`config.mk`:
```
export PLATFORM = ihp-sg13g2
export DESIGN_NAME = mvu_wr_buffer
export DESIGN_NICKNAME = d
export VERILOG_FILES = /design/src/rtl/mvu_wr_buffer.sv
export SDC_FILE = /design/constraint.sdc
export NUM_CORES = 1
export LEC_CHECK = 0
export ABC_AREA = 1
export BUFFER_PORTS_ARGS = -buffer_cell sg13g2_buf_2
export CORE_MARGIN = 35
export CORE_UTILIZATION = 50
export DETAILED_ROUTE_END_ITERATION = 6
export GPL_TIMING_DRIVEN = 0
export PLACE_DENSITY = 0.67
export SETUP_SLACK_MARGIN = 0.2
export SLEW_MARGIN = 20
export SYNTH_ARGS = -nofsm -noshare
export SYNTH_HDL_FRONTEND = slang
export SYNTH_SLANG_ARGS = --single-unit
```
`constraint.sdc`:
```
create_clock -name clk -period 2 [get_ports clk]
set_input_delay 0.1 -clock clk [delete_from_list [all_inputs] [get_ports clk]]
set_output_delay 0.1 -clock clk [all_outputs]
set_load 0.005 [all_outputs]
```
`src/rtl/mvu_wr_buffer.sv`:
```
// mvu_wr_buffer: elastic FIFO between the data transposer write stream and a stallable MVU bank port.
// Optional write statistics counter enabled by defining MVU_WR_BUFFER_STATS_EN.
module mvu_wr_buffer #(
    parameter int MVU_ADDR_LEN = 15,
    parameter int MVU_DATA_LEN = 64,
    parameter int DEPTH        = 8,
    parameter int AFULL_THRESH = 6
) (
    input  logic                    clk,
    input  logic                    rst_n,
    input  logic                    clr,
    input  logic                    in_wr_en,
    input  logic [MVU_ADDR_LEN-1:0] in_wr_addr,
    input  logic [MVU_DATA_LEN-1:0] in_wr_word,
    output logic                    in_afull,
    output logic                    in_overflow,
    output logic                    ram_req,
    output logic [MVU_ADDR_LEN-1:0] ram_addr,
    output logic [MVU_DATA_LEN-1:0] ram_word,
    input  logic                    ram_gnt,
    output logic                    empty,
    output logic [31:0]             wr_count
);
    localparam int AW = $clog2(DEPTH);
    localparam int CW = AW + 1;
    localparam int EW = MVU_ADDR_LEN + MVU_DATA_LEN;
    localparam logic [CW-1:0] FULL_CNT = CW'(DEPTH);
    localparam logic [CW-1:0] THR_CNT  = CW'(AFULL_THRESH);

    logic [EW-1:0] mem [DEPTH];
    logic [AW-1:0] rd, wr, rd_nxt;
    logic [CW-1:0] cnt, cnt_nxt;
    logic [EW-1:0] head, head_nxt, in_entry;
    logic          full, pop, push, ovf;

    assign ram_req               = cnt != '0;
    assign empty                 = cnt == '0;
    assign in_afull              = cnt >= THR_CNT;
    assign in_overflow           = ovf;
    assign {ram_addr, ram_word}  = head;

    // head register mirrors mem[rd]; when the pushed entry becomes head it bypasses the array
    always_comb begin
        in_entry = {in_wr_addr, in_wr_word};
        full     = cnt == FULL_CNT;
        pop      = ram_req && ram_gnt;
        push     = in_wr_en && (!full || pop);
        rd_nxt   = pop ? rd + 1'b1 : rd;
        cnt_nxt  = (push && !pop) ? cnt + 1'b1 : (pop && !push) ? cnt - 1'b1 : cnt;
        head_nxt = (cnt_nxt == '0) ? head : (push && wr == rd_nxt) ? in_entry : mem[rd_nxt];
    end

    always_ff @(posedge clk) begin
        if (push && !clr)
            mem[wr] <= in_entry;
    end

    always_ff @(posedge clk or negedge rst_n) begin
        if (!rst_n) begin
            rd   <= '0;
            wr   <= '0;
            cnt  <= '0;
            head <= '0;
            ovf  <= 1'b0;
        end else if (clr) begin
            rd   <= '0;
            wr   <= '0;
            cnt  <= '0;
            head <= '0;
            ovf  <= 1'b0;
        end else begin
            rd   <= rd_nxt;
            wr   <= push ? wr + 1'b1 : wr;
            cnt  <= cnt_nxt;
            head <= head_nxt;
            ovf  <= ovf | (in_wr_en && full && !pop);
        end
    end

`ifdef MVU_WR_BUFFER_STATS_EN
    logic [31:0] stat;
    always_ff @(posedge clk or negedge rst_n) begin
        if (!rst_n)
            stat <= '0;
        else if (clr)
            stat <= '0;
        else if (pop && stat != 32'hFFFF_FFFF)
            stat <= stat + 32'd1;
    end
    assign wr_count = stat;
`else
    assign wr_count = '0;
`endif
endmodule

```
==> results.toml, run 1 <==
[route]
vias_per_cell = 5.97
wl_per_cell_um = 33.6
wirelength_um = 196000
drc_errors = 0
route.metal3.wl_um = 87500
drt_iter0_markers = 2551
metal2_length_um = 92500
drt_pre_antenna_iters = 5
wl_metal4_um = 16000
antenna_left = 0
num_vias = 34860

[critical_path]
path_class = "reg2reg"
crit_arrival_ns = 2.60
crit_family = "buffers and inverters"
cp-end-kind = "flop"
cpPeakStageDelay_ns = 0.18
path_buf_inv = 20
crit_fanout = 5
cp_slowest_cell = "dfrbpq_2"
critPathLaunchType = "flop"
critical_path_required_ns = 2.23
critical_path.most_common_cell = "buf_1"

[status]
outcome = "complete, but fails checks"
violations = "fanout limit, setup timing"

[cts]
cts_tree = "built"
clkSlewWorstSetupHoldPaths_ns = 0.03
cts_made_buffers = 108
htreeDepth = 4
clock_path_buffers = 3
clock_latency_ns = 0.36
cts_sinks = 722
ctsRootBufferMaster = "buf_16"

[power_and_ir_drop]
cellLeakagePower_nw = 3180
internal-power_mw = 37.8
pwr-share-clk = 0.252
switching_share = 0.256
vdd.ir_drop.worst_mv = 14.4
comb_power_share = 0.286
seqPwrFrac = 0.462
p_sw_mw = 13.0
power_density_nw_per_um2 = 570

[timing]
period_minus_slack_ns = 2.37
worst_slew_pin_slew_ns = 0.495
fin_setup_tns_ns = -6.17
finalHoldViolCount = 0
drv_fanout = 1
setup_slack_ns = -0.367
rsz0062_at_grt = "yes"
fmax_mhz = 422
final_max_slew_viol_count = 0
max_slew_margin = 0.803
finClkSkew_ns = 0.00842
setup_viol = 77
fin_crit_sh = 1.18

[global_route]
grt_max_degree = 17
grt.total_usage = 0.129
grt-ovfl-total = 0
grt_pass1_wl_um = 269000
antenna_found_initial = 2
grt_pass1_vias = 33157

[final_layout]
drive_gt1_frac = 0.175
final_area_um2 = 89200
final_common_cell = "nand2_1"
layout_common_cells = "nand2_1 (1109), o21ai_1 (768), dfrbpq_1 (719)"
utilization = 0.695
nets = 5923
areaGrowthSynthToFinish_pct = 36.6
diodes = 0

[synth]
synth_top_area_share = 0.542
synthCells = 4325
synth.distinct_cells = 28
yosysWarnings = 1
syn_area_um2 = 65300
synth_area_leader_cell = "dfrbpq_1"
synth-seq-area-share = 0.542
synth_area_leaders = "dfrbpq_1 (54%), nand2_1 (13%), o21ai_1 (11%)"
ys_seq_elements = 722
syn_area_per_cell_um2 = 15.1

[floorplanning]
floorplan.tapcells = 0
dieArea_um2 = 186000
fp-row-count = 94
die_h_um = 431
ios = 199
core_um2 = 128000
start_util = 0.509
die_w_um = 431

[placed_design]
place_area_um2 = 73900
dp_hpwl_um = 141000
gp_congestion = 0.506
place_ws_ns = -1.45
numPortBuffers = 164

[run]
cap_violations = 0

[worst_hold_path]
min_path_type = "in2reg"
[flip-flops by register name (all words and copies together), names as in the netlist]
name	count
head	79
rd	3
cnt	4
in_overflow	1
wr	3
mem	632
[layer usage]
metal	global-route usage	share of wire
Metal2	0.299	0.47
Metal4	0.0112	0.082
Metal5	0.000658	0.0018
Metal3	0.215	0.45
[what timing repair did]
item                                    in CTS  in global routing
hold endpoints to repair                    76                  0
pin swaps                                  180                106
hold buffers                                76                  0
setup buffers                              129                 60
gates resized for setup                    677                352
endpoints found under the setup margin     632                623
[through the flow]
step / hold slack, ns / power (mW) / cells
global placement: 0.275 / 33.0 / 5151
CTS: 0.00805 / 49.6 / 5783
global route: 0.0166 / 52.5 / 5843
finish: 0.0750 / 50.8 / 5843
floorplan: 0.197 / 29.5 / 4987
detailed placement: 0.279 / 33.9 / 5464
[synth_stat cells, drive strengths merged]
master  count
xor2        1
o21ai     768
and2        1
nor3        2
nor2      175
nand2    1208
a21o        2
nand2b    194
tiehi       1
nand4       3
buf       364
or2         1
dfrbpq    722
xnor2       5
nand3     441
nor2b       1
a21oi     137
inv       298
tielo       1
[worst paths after layout]
kind	end	cells past startpoint	slack (ns)	from
max reg2reg	cnt[2]$_DFF_PN0_	26	-0.37	cnt[1]$_DFF_PN0_
max	cnt[2]$_DFF_PN0_	26	-0.37	cnt[1]$_DFF_PN0_
min reg2reg	mem[0][59]$_DFFE_PP_	2	0.28	mem[0][59]$_DFFE_PP_
min	head[28]$_DFFE_PN0P_	5	0.07	in_wr_word[28]
min in group asynchronous	head[9]$_DFFE_PN0P_	2	0.33	rst_n
max in group asynchronous	head[68]$_DFFE_PN0P_	5	0.83	rst_n
[power by group through the flow]
| stage | combinational [mW] | sequential [mW] | clock [mW] |
|---|---|---|---|
| after floorplan | 6.09 | 23.4 | 0 |
| after global placement | 9.49 | 23.6 | 0 |
| after detailed placement | 10.3 | 23.6 | 0 |
| after CTS | 13.4 | 23.5 | 12.7 |
| after global routing | 15.7 | 23.6 | 13.2 |
| final | 14.5 | 23.5 | 12.8 |
[worst register-to-register path: cells and delay by family (launching register included)]
family | cells | stage delay (ns)
buffers and inverters | 20 | 1.49
and+or+nand+nor | 3 | 0.27
AOI/OAI and AO/OA | 2 | 0.20
DFF | 1 | 0.18
xor gates and xnor gates | 1 | 0.11
[logic make-up (layout without fill, tap and decap cells)]
group           after synthesis  in the layout  share of synthesized area
simple gates               2026           2026                      0.246
compound gates              907            907                      0.126
flops                       722            722                      0.542
buf+inv                     662           1518                     0.0850
xor+xnor                      6              6                    0.00133
other cells                   2            664                   0.000222
[cell type report]
type | instances | area [um^2]
sequential | 722 | 35400
clock buffer | 114 | 5170
multi-input combinational | 2939 | 24800
tie | 664 | 4820
fill | 5957 | 39100
buffer | 364 | 5720
inverter | 298 | 1660
timing repair buffer | 742 | 11600
Note: power is estimated with default switching activity, not from simulation.
==> inputs of run 2 (changes only) <==
--- a/config.mk
+++ b/config.mk
@@ -14,3 +14,2 @@
 export PLACE_DENSITY = 0.67
-export SETUP_SLACK_MARGIN = 0.2
 export SLEW_MARGIN = 20
--- a/constraint.sdc
+++ b/constraint.sdc
@@ -3,2 +3,2 @@
 set_output_delay 0.1 -clock clk [all_outputs]
-set_load 0.005 [all_outputs]
+set_load 0.02 [all_outputs]
==> run 2 against run 1 <==
The run still ends with fanout limit, setup timing unresolved. Count of clock-buffer cells in the layout unchanged. Wire length is 4.9% lower. Combinational power fell by 9.7%. Hold slack lost 0.024 ns. Worst setup slack better by 0.30 ns. Sequential cell count unchanged. Critical path depth fell by 6. Critical path type unchanged. Largest cell class unchanged.
==> results.toml, run 2 (synthesized netlist as in run 1, its figures left out) <==
[cts]
cts_tree = "built"
clock_path_buffers = 3
ctsRootBufferMaster = "buf_16"
htreeDepth = 4
clock_latency_ns = 0.36
clkSlewWorstSetupHoldPaths_ns = 0.03
cts_made_buffers = 108
cts_sinks = 722

[critical_path]
r2r_end = "head[17]$_DFFE_PN0P_"
cpPeakStageDelay_ns = 0.21
path_class = "reg2reg"
critical_path_required_ns = 2.23
cp-end-kind = "flop"
crit_chain = "nor2_2 -> nand3_1 -> buf_4 -> buf_8 -> nand3_1 -> nor2_2 -> buf_1 -> nand2_2 -> nand2_2 -> buf_16 -> xnor2_1 -> or2_1 -> buf_8 -> buf_16 -> buf_2 -> buf_4 -> buf_8 -> nand3_1 -> nand2_1 -> nand2_1"
crit_arrival_ns = 2.30
r2r_slack_ns = -0.07
crit_fanout = 8
r2r-start = "cnt[1]$_DFF_PN0_"
reg2reg_depth = 20
critPathLaunchType = "flop"
cp_slowest_cell = "dfrbpq_2"

[power_and_ir_drop]
switching_share = 0.257
pwr-share-clk = 0.258
comb_power_share = 0.265
internal-power_mw = 36.7
power_density_nw_per_um2 = 587
cellLeakagePower_nw = 3320
p_sw_mw = 12.7
vdd.ir_drop.worst_mv = 32.9
seqPwrFrac = 0.476

[placed_design]
dp_hpwl_um = 141000
place_area_um2 = 73900
gp_congestion = 0.506
numPortBuffers = 164

[floorplanning]
core_um2 = 128000
start_util = 0.509
ios = 199
dieArea_um2 = 186000
die_h_um = 431
floorplan.tapcells = 0
fp-row-count = 94
die_w_um = 431

[global_route]
grt.total_usage = 0.126
antenna_found_initial = 0
grt_pass1_wl_um = 262000
grt-ovfl-total = 0
grt_pass1_vias = 32439
grt_max_degree = 17

[final_layout]
final_area_um2 = 84000
largest_register_ff_count = 632
final_common_cell = "nand2_1"
top_regs = "mem (632), head (79), cnt (4)"
utilization = 0.655
areaGrowthSynthToFinish_pct = 28.7
nets = 5811
largest_register = "mem"
drive_gt1_frac = 0.144
fillCellCount = 6529
layout_common_cells = "nand2_1 (1158), o21ai_1 (768), dfrbpq_1 (718)"

[timing]
finalHoldViolCount = 0
fmax_mhz = 483
finClkSkew_ns = 0.0107
final_max_slew_viol_count = 0
setup_slack_ns = -0.0709
setup_viol = 43
worst_slew_pin_slew_ns = 0.499
drv_fanout = 1
rsz0062_at_grt = "yes"
max_slew_margin = 0.801
fin_crit_sh = 1.04
period_minus_slack_ns = 2.07

[status]
violations = "fanout limit, setup timing"
outcome = "complete, but fails checks"

[run]
cap_violations = 0

[route]
wirelength_um = 187000
wl_per_cell_um = 32.6
drt_pre_antenna_iters = 5
drt_iter0_markers = 2206
antenna_left = 0
drc_errors = 0
vias_per_cell = 5.84
num_vias = 33464

[worst_hold_path]
min_path_type = "in2reg"
holdPathEnd = "head[72]$_DFFE_PN0P_"
min_from = "in_wr_addr[8]"
hold_path_depth = 5
## run 2: cell types whose count changed in the layout (fill, tap and decap cells not counted), sizes merged
cell / delta
antennanp: +1
buf: -111
dlygate4sd3: -1
## run 2: worst max-delay path, delay by kind of cell (launching register included)
kind,cells,cell delay [ns]
buf+inv,9,0.82
flops,1,0.21
xor+xnor,1,0.09
simple gates,10,0.83
## run 2: metrics by stage
step / std cells / worst slack, ns / hold slack, ns / setup TNS (ns) / power [mW]
finish: 5732 / -0.0709 / 0.0513 / -1.11 / 49.3
global route: 5731 / -0.231 / 0.0228 / -11.38 / 51.1
CTS: 5700 / -0.0592 / 0.000792 / -0.0624 / 47.8
detailed placement: 5464 / -1.45 / 0.279 / -107.19 / 34.2
global placement: 5151 / -0.204 / 0.275 / -3.39 / 33.4
floorplan: 4987 / 0.423 / 0.197 / 0 / 29.8
## run 2: worst max path at each step
stage	start	endpoint	slack, ns	cells past startpoint
CTS	cnt[1]$_DFF_PN0_	cnt[2]$_DFF_PN0_	-0.06	25
detailed placement	cnt[1]$_DFF_PN0_	head[38]$_DFFE_PN0P_	-1.45	20
finish	cnt[1]$_DFF_PN0_	head[17]$_DFFE_PN0P_	-0.07	20
global placement	cnt[1]$_DFF_PN0_	head[53]$_DFFE_PN0P_	-0.20	15
floorplan	cnt[1]$_DFF_PN0_	head[62]$_DFFE_PN0P_	0.42	18
global route	cnt[1]$_DFF_PN0_	head[38]$_DFFE_PN0P_	-0.23	19
## run 2: cell type report
| type | instances | area [um^2] | share of cell area |
|---|---|---|---|
| inverters | 298 | 1640 | 0.0196 |
| repair buffers | 640 | 8050 | 0.0958 |
| multi-input cells | 2939 | 24600 | 0.292 |
| clock buffers | 114 | 5170 | 0.0615 |
| diodes | 1 | 5.44 | 0.0000648 |
| flip-flops and latches | 722 | 35400 | 0.421 |
| tie cells | 664 | 4820 | 0.0573 |
| plain buffers | 354 | 4390 | 0.0523 |
## run 2: power by group through the flow
stage               Clock (mW)  Sequential [mW]  Combinational (mW)
floorplan                    0             23.7                6.13
global placement             0             23.6                9.80
detailed placement           0             23.6                10.6
CTS                       12.7             23.5                11.6
global route              13.2             23.6                14.3
finish                    12.7             23.5                13.1
## run 2: layer usage
| metal | wire length (um) | track usage | up-vias |
|---|---|---|---|
| Metal5 | 690 | 0.000604 | - |
| Metal3 | 85100 | 0.213 | 1206 |
| Metal1 | - | - | 16688 |
| Metal4 | 11400 | 0.00782 | 42 |
| Metal2 | 89500 | 0.291 | 15528 |
## run 2: repair_timing
item / CTS / global route
endpoints found under the hold margin: 73 / 2
pin swaps: 27 / 116
gates resized for setup: 208 / 339
setup endpoints to repair: 298 / 406
setup buffers: 54 / 39
hold buffers: 73 / 2
==> inputs of run 3 (changes only) <==
Clock period 2 ns to 2.4 ns, I/O delays scaled along.
==> run 3 against run 2 <==
The run ends with fanout limit unresolved. Register-to-register slack improved by 0.17 ns. Sequential power fell by 17%. Count of clock-buffer cells in the layout unchanged. Final cell count fell by 1.5%. Die area is the same. Sequential share of layout area rose by 1.9 points. Final area decreased by 4.4%. Clock power shrank 17%. Non-clock buffer count fell by 90. Wire length shrank 2.0%. Highest routed layer unchanged.
==> results.toml, run 3 (synthesized netlist as in run 1, its figures left out) <==
[final_layout]
final_area_um2 = 80400
layout_common_cells = "nand2_1 (1182), o21ai_1 (768), dfrbpq_1 (722)"
nets = 5721
final_common_cell = "nand2_1"
drive_gt1_frac = 0.100
utilization = 0.627
largest_register = "mem"
areaGrowthSynthToFinish_pct = 23.1
top_regs = "mem (632), head (79), cnt (4)"
largest_register_ff_count = 632

[timing]
final_max_slew_viol_count = 0
max_slew_margin = 0.817
worst_slew_pin_slew_ns = 0.460
setup_viol = 0
fmax_mhz = 434
drv_fanout = 1
period_minus_slack_ns = 2.30
fin_setup_tns_ns = 0
hold_slack_ns = 0.0694
rsz0062_at_grt = "no"
finClkSkew_ns = 0.00883
finalHoldViolCount = 0
fin_crit_sh = 0.960

[cts]
clock_path_buffers = 3
cts_tree = "built"
cts_made_buffers = 108
ctsRootBufferMaster = "buf_16"
cts_sinks = 722
clock_latency_ns = 0.35
clkSlewWorstSetupHoldPaths_ns = 0.03
htreeDepth = 4

[global_route]
grt-ovfl-total = 0
grt_pass1_wl_um = 260000
grt_max_degree = 17
grt.total_usage = 0.125
antenna_found_initial = 1
grt_pass1_vias = 32105

[critical_path]
critical_path.most_common_cell = "buf_4"
cp-end-kind = "flop"
crit_chain = "buf_8 -> inv_2 -> nand3_1 -> buf_4 -> nand4_1 -> buf_2 -> nand2_1 -> buf_4 -> buf_8 -> buf_8 -> buf_4 -> buf_4 -> inv_4 -> buf_4 -> buf_4 -> nand3_1 -> nand3_1 -> nand2_2 -> nand2_2"
cpPeakStageDelay_ns = 0.23
critical_path_required_ns = 2.63
cp_slowest_cell = "nand3_1"
crit_fanout = 8
path_class = "reg2reg"
crit_arrival_ns = 2.54
critPathLaunchType = "flop"

[placed_design]
gp_congestion = 0.506
numPortBuffers = 164
place_area_um2 = 73900
dp_hpwl_um = 141000

[route]
drt_pre_antenna_iters = 5
drc_errors = 0
wirelength_um = 183000
metal2_length_um = 87700
wl_per_cell_um = 32.4
route.metal3.wl_um = 85000
drt_iter0_markers = 2172
antenna_left = 0
num_vias = 32788
vias_per_cell = 5.81
wl_metal4_um = 9980

[floorplanning]
die_w_um = 431
fp-row-count = 94
die_h_um = 431
core_um2 = 128000
ios = 199
start_util = 0.509
dieArea_um2 = 186000
floorplan.tapcells = 0

[power_and_ir_drop]
total_power_mw = 39.3
cellLeakagePower_nw = 3440
vdd.ir_drop.worst_mv = 21.4
power_density_nw_per_um2 = 489

[status]
violations = "fanout limit"
outcome = "complete, but fails checks"

[worst_hold_path]
min_path_type = "in2reg"

[run]
cap_violations = 0
[run 3: worst max-delay path, delay by kind of cell (launching register included)]
family / cells / cell delay, ns
AND/OR/NAND/NOR: 7 / 0.59
buffers and inverters: 12 / 1.38
flip-flops: 1 / 0.19
[run 3: area by class of cell]
cell class                      count  area [um^2]
Fill cell                        6826        47900
Sequential cell                   722        35400
Multi-Input combinational cell   2939        24400
Clock buffer                      114         5170
Timing Repair Buffer              541         5070
Tie cell                          664         4820
Buffer                            363         3950
Inverter                          298         1630
Antenna cell                        3         16.3
[run 3: routing by layer]
metal / track usage / vias to the layer above / share of wire
Metal3: 0.212 / 1049 / 0.46
Metal5: 0.000530 / - / 0.0023
Metal2: 0.288 / 15193 / 0.48
Metal4: 0.00717 / 43 / 0.055
Metal1: - / 16503 / -
[run 3: power breakdown]
group	switching [mW]	internal [mW]
logic	5.87	3.30
registers	0.604	19.0
clock network	3.71	6.89
total	10.2	29.1
[run 3: path summary, 6_finish.rpt]
check	startpoint	end	slack, ns	cells after the start
min	in_wr_word[62]	head[62]$_DFFE_PN0P_	0.07	5
min reg2reg	mem[5][13]$_DFFE_PP_	mem[5][13]$_DFFE_PP_	0.28	2
max in group asynchronous	rst_n	head[68]$_DFFE_PN0P_	1.20	5
max	cnt[2]$_DFF_PN0_	head[53]$_DFFE_PN0P_	0.1	19
max reg2reg	cnt[2]$_DFF_PN0_	head[53]$_DFFE_PN0P_	0.1	19
min in group asynchronous	rst_n	head[9]$_DFFE_PN0P_	0.40	2
[run 3: repair_timing]
action | CTS | global route
pin swaps | 7 | 9
gates resized for setup | 53 | 41
endpoints found under the hold margin | 59 | 0
hold buffers | 59 | 0
setup buffers | 1 | 4
setup endpoints to repair | 82 | 81
[run 3: metrics by stage]
stage,worst slack [ns],instances
6_report,0.0961,5644
2_1_floorplan,0.823,4987
5_1_grt,0.00125,5641
3_5_place_dp,-1.05,5464
4_1_cts,0.00560,5638
3_3_place_gp,0.196,5151
